`src/rtl/dff_reg_arbiter.sv`:
```
// Round-robin arbiter that shares one WIDTH-bit D flip-flop register among N_REQ write requesters.
// A granted owner writes once, or up to MAX_HOLD times while it holds lock.
module dff_reg_arbiter #(
   parameter int unsigned N_REQ    = 4,
   parameter int unsigned WIDTH    = 8,
   parameter int unsigned MAX_HOLD = 4
) (
   input  logic                       clk,
   input  logic                       rst_n,
   input  logic [N_REQ-1:0]           req_i,
   input  logic [N_REQ-1:0]           lock_i,
   input  logic [N_REQ*WIDTH-1:0]     wr_data_i,
   output logic [N_REQ-1:0]           gnt_o,
   output logic [N_REQ-1:0]           ack_o,
   output logic [WIDTH-1:0]           q_o,
   output logic [WIDTH-1:0]           qbar_o,
   output logic                       busy_o,
   output logic [$clog2(N_REQ)-1:0]   owner_o
);

   localparam int unsigned IDX_W = $clog2(N_REQ);
   localparam int unsigned CNT_W = $clog2(MAX_HOLD + 1);

   typedef enum logic {
      IDLE = 1'b0,
      OWN  = 1'b1
   } state_e;

   state_e             state_q, state_d;
   logic [IDX_W-1:0]   ptr_q, ptr_d;
   logic [IDX_W-1:0]   owner_q, owner_d;
   logic [CNT_W-1:0]   cnt_q, cnt_d;
   logic [N_REQ-1:0]   gnt_q, gnt_d;
   logic [N_REQ-1:0]   ack_q, ack_d;
   logic [WIDTH-1:0]   q_q, q_d;
   logic [WIDTH-1:0]   qbar_q, qbar_d;
   logic               busy_q, busy_d;

   logic               sel_vld;
   logic [IDX_W-1:0]   sel;
   logic [WIDTH-1:0]   wr_sel;
   logic [IDX_W-1:0]   ptr_nxt;
   logic               last_wr;

   // First requester at or after the round-robin pointer, wrapping mod N_REQ.
   always_comb begin
      int unsigned idx;
      idx     = 0;
      sel_vld = 1'b0;
      sel     = ptr_q;
      for (int unsigned k = 0; k < N_REQ; k++) begin
         idx = 32'(ptr_q) + k;
         if (idx >= N_REQ) idx = idx - N_REQ;
         if (!sel_vld && req_i[IDX_W'(idx)]) begin
            sel_vld = 1'b1;
            sel     = IDX_W'(idx);
         end
      end
   end

   // Owner's write-data slice.
   always_comb begin
      wr_sel = '0;
      for (int unsigned i = 0; i < N_REQ; i++) begin
         if (owner_q == IDX_W'(i)) wr_sel = wr_data_i[i*WIDTH +: WIDTH];
      end
   end

   assign ptr_nxt = (owner_q == IDX_W'(N_REQ - 1)) ? '0 : owner_q + 1'b1;
   assign last_wr = (cnt_q == CNT_W'(MAX_HOLD - 1));

   // Next-state and registered-output logic.
   always_comb begin
      state_d = state_q;
      ptr_d   = ptr_q;
      owner_d = owner_q;
      cnt_d   = cnt_q;
      gnt_d   = gnt_q;
      ack_d   = '0;
      q_d     = q_q;
      qbar_d  = qbar_q;

      case (state_q)
         IDLE: begin
            if (sel_vld) begin
               state_d = OWN;
               gnt_d   = N_REQ'(1) << sel;
               owner_d = sel;
               cnt_d   = '0;
            end
         end
         OWN: begin
            if (!req_i[owner_q]) begin
               state_d = IDLE;
               gnt_d   = '0;
               ptr_d   = ptr_nxt;
            end else begin
               q_d            = wr_sel;
               qbar_d         = ~wr_sel;
               ack_d[owner_q] = 1'b1;
               cnt_d          = cnt_q + 1'b1;
               // Burst ends when lock drops or the tenure cap is reached.
               if (!lock_i[owner_q] || last_wr) begin
                  state_d = IDLE;
                  gnt_d   = '0;
                  ptr_d   = ptr_nxt;
               end
            end
         end
         default: state_d = IDLE;
      endcase

      busy_d = (state_d == OWN);
   end

   always_ff @(posedge clk or negedge rst_n) begin
      if (!rst_n) begin
         state_q <= IDLE;
         ptr_q   <= '0;
         owner_q <= '0;
         cnt_q   <= '0;
         gnt_q   <= '0;
         ack_q   <= '0;
         q_q     <= '0;
         qbar_q  <= '1;
         busy_q  <= 1'b0;
      end else begin
         state_q <= state_d;
         ptr_q   <= ptr_d;
         owner_q <= owner_d;
         cnt_q   <= cnt_d;
         gnt_q   <= gnt_d;
         ack_q   <= ack_d;
         q_q     <= q_d;
         qbar_q  <= qbar_d;
         busy_q  <= busy_d;
      end
   end

   assign gnt_o   = gnt_q;
   assign ack_o   = ack_q;
   assign q_o     = q_q;
   assign qbar_o  = qbar_q;
   assign busy_o  = busy_q;
   assign owner_o = owner_q;

endmodule

```
`config.mk`:
```
export PLATFORM = ihp-sg13g2
export DESIGN_NAME = dff_reg_arbiter
export DESIGN_NICKNAME = d
export VERILOG_FILES = /design/src/rtl/dff_reg_arbiter.sv
export SDC_FILE = /design/constraint.sdc
export NUM_CORES = 1
export LEC_CHECK = 0
export ABC_CLOCK_PERIOD_IN_PS = 3000
export BUFFER_PORTS_ARGS = -buffer_cell sg13g2_buf_2
export CORE_MARGIN = 25
export CORE_UTILIZATION = 53
export CTS_CLUSTER_DIAMETER = 50
export CTS_CLUSTER_SIZE = 4
export DETAILED_ROUTE_END_ITERATION = 7
export PLACE_DENSITY = 0.83
export SETUP_SLACK_MARGIN = 0.02
export SLEW_MARGIN = 0
export SYNTH_ARGS = -nofsm -noshare
export SYNTH_HDL_FRONTEND = slang
export SYNTH_SLANG_ARGS = --single-unit
```
`constraint.sdc`:
```
create_clock -name clk -period 3 [get_ports clk]
set_input_delay 0.6 -clock clk [delete_from_list [all_inputs] [get_ports clk]]
set_output_delay 0.6 -clock clk [all_outputs]
set_load 0.02 [all_outputs]
```
==> results.sh <==
export IMPL_holdBufCountCts=0
export IMPL_post_route_min_period_ns=1.49
export IMPL_dr_pass1_iters=4
export IMPL_cts_setup_buffers=0
export IMPL_syn_inst=147
export IMPL_clockBufferDepth=2
export IMPL_numCtsBuffers=9
export IMPL_synth_compound_area_frac=0.151
export IMPL_antenna_found_initial=0
export IMPL_n_antenna_cell=0
export IMPL_route_detailed_wl_per_inst_um=30.5
export IMPL_wl_um=6950
export IMPL_num_vias=1392
export IMPL_power_density_nw_per_um2=504
export IMPL_grt_setup_unrepaired="no"
export IMPL_critPathMaxFanout=7
export IMPL_grt_max_degree=9
export IMPL_area_delta_synth_final_pct=24.5
export IMPL_yosysSeqAreaShare=0.528
export IMPL_drv_slew=0
export IMPL_layout_common_cells="69 x buf_2, 32 x dfrbpq_1, 23 x a21o_1"
export IMPL_finalClockSkew_ns=0.00433
export IMPL_die_area_um2=15600
export IMPL_grt_pass1_wl_um=10300
export IMPL_drv_fanout=0
export IMPL_synth_net_count=189
export IMPL_required_ns=2.40
export IMPL_clock_latency_ns=0.21
export IMPL_final_nets=272
export IMPL_end_kind="output pin"
export IMPL_hpwl_um=5860
export IMPL_drt_initial_drc_count=90
export IMPL_final_common_cell="buf_2"
export IMPL_core_um2=5340
export IMPL_std_cell_rows=19
export IMPL_start_util=0.556
export IMPL_p_leak_nw=125
export IMPL_synth_xor_area_frac=0.00489
export IMPL_synth_mux_area_fraction=0.128
export IMPL_clk_pin_slew_worst_paths_ns=0.04
export IMPL_worstSetupPathType="register to output pin"
export IMPL_slew_headroom=0.853
export IMPL_tightest_slew_ns=0.369
export IMPL_crit_path_start_kind="register"
export IMPL_route_detailed_drc=0
export IMPL_crit_arrival_ns=0.89
export IMPL_clockRootBuffer="buf_4"
export IMPL_htree_levels=3
export IMPL_gp_congestion=0.617
export IMPL_viasPerCell=6.11
export IMPL_timing_final_ws_setup_ns=1.51
export IMPL_hold_path_class="register to register"
export IMPL_max_cap_violations=0
export IMPL_syn_area_um2=2970
export IMPL_peakVddDrop_uv=2660
export IMPL_drive_above_1_share=0.346
export IMPL_io_buffer_count=68
export IMPL_final_antenna_net_count=0
export IMPL_place_ws_ns=1.31
export IMPL_synth_comb_area_leader="compound AO/OA/AOI/OAI gates"
export IMPL_ys_ff_latch=32
export IMPL_track_usage=0.0619
export IMPL_die_x_um=125
export IMPL_yosys_warnings=1
export IMPL_hold_viol=0
export IMPL_fillCellCount=265
export IMPL_cts_tree="done"
export IMPL_synth_distinct_cells=22
export IMPL_final_setup_viol_count=0
export IMPL_grt_ovfl_total=0
export IMPL_clkSinkCount=32
export IMPL_syn_avg_cell_area_um2=20.2
export IMPL_power_total_w=0.00186
export IMPL_synth_simple_gate_area_share=0.122
export IMPL_cts_resized=0
export IMPL_fmax_ghz=0.671
export IMPL_fin_setup_tns_ns=0
export IMPL_die_h_um=125
export IMPL_fin_crit_sh=0.497
export IMPL_grt_pass1_vias=1454
export IMPL_num_io_pins=69
export IMPL_status="finished, final reports clean"
export IMPL_taps=0
## registers in the layout, indices dropped and copies added (netlist names)
signal   flops
ack_o        4
ptr_q        2
gnt_o        4
qbar_o       8
q_o          8
cnt_q        3
owner_o      2
busy_o       1
## through the flow
stage	cells	area, µm²	utilization	hold slack (ns)
4_1_cts	228	3700	0.692	0.312
5_1_grt	228	3700	0.692	0.318
3_5_place_dp	219	3570	0.668	0.293
3_3_place_gp	219	3570	0.668	0.281
2_1_floorplan	147	2970	-	0.271
6_report	228	3700	0.692	0.309
## power breakdown
part           switching [W]  internal (W)
registers          0.0000855      0.000848
clock network      0.0000900      0.000109
logic               0.000362      0.000367
## logic make-up after synthesis
family                    count (synthesis)
AOI/OAI and AO/OA                        39
xor gates and xnor gates                  1
buffers and inverters                    22
DFF                                      32
muxes                                    10
and+or+nand+nor                          43
## layout make-up
cell class | instances | area, µm² | area share
inverter | 14 | 88.9 | 0.0240
clock buffer | 9 | 131 | 0.0353
timing repair buffer | 80 | 706 | 0.191
sequential | 32 | 1570 | 0.424
multi-input combinational | 93 | 1200 | 0.326
## cells in the mapped netlist, drive strengths merged
library cell	number	share of area
nor4	1	0.0037
buf	8	0.037
nor2b	10	0.031
nand2	12	0.029
dfrbpq	32	0.53
a221oi	2	0.0098
a21oi	4	0.012
nand2b	1	0.0031
xnor2	1	0.0049
inv	14	0.030
a21o	23	0.098
mux4	10	0.13
nand3	3	0.0092
nor2	5	0.012
and2	2	0.0061
o21ai	10	0.031
nor3	6	0.018
or2	3	0.0092
## routing by layer
layer,global-route usage,vias up,routed length [µm]
Metal5,0,-,0
Metal4,0.00237,0,207
Metal3,0.100,46,3290
Metal2,0.151,635,3450
Metal1,-,711,-
## worst max-delay path, cell delays in order (launching register included)
cell and delay (ns):
dfrbpq_1 0.24, buf_1 0.26, buf_2 0.17
## final timing paths
path                                  from    endpoint  slack [ns]  depth (start not counted)
worst min-delay path              gnt_o[2]    gnt_o[2]        0.31                          1
max in group asynchronous            rst_n    cnt_q[1]        1.70                          4
worst max register to register  owner_o[0]    gnt_o[2]        1.53                          6
min in group asynchronous            rst_n      busy_o        0.63                          1
worst min register to register    gnt_o[2]    gnt_o[2]        0.31                          1
worst max-delay path            owner_o[0]  owner_o[0]        1.51                          2
Note: power is estimated with default switching activity, not from simulation.
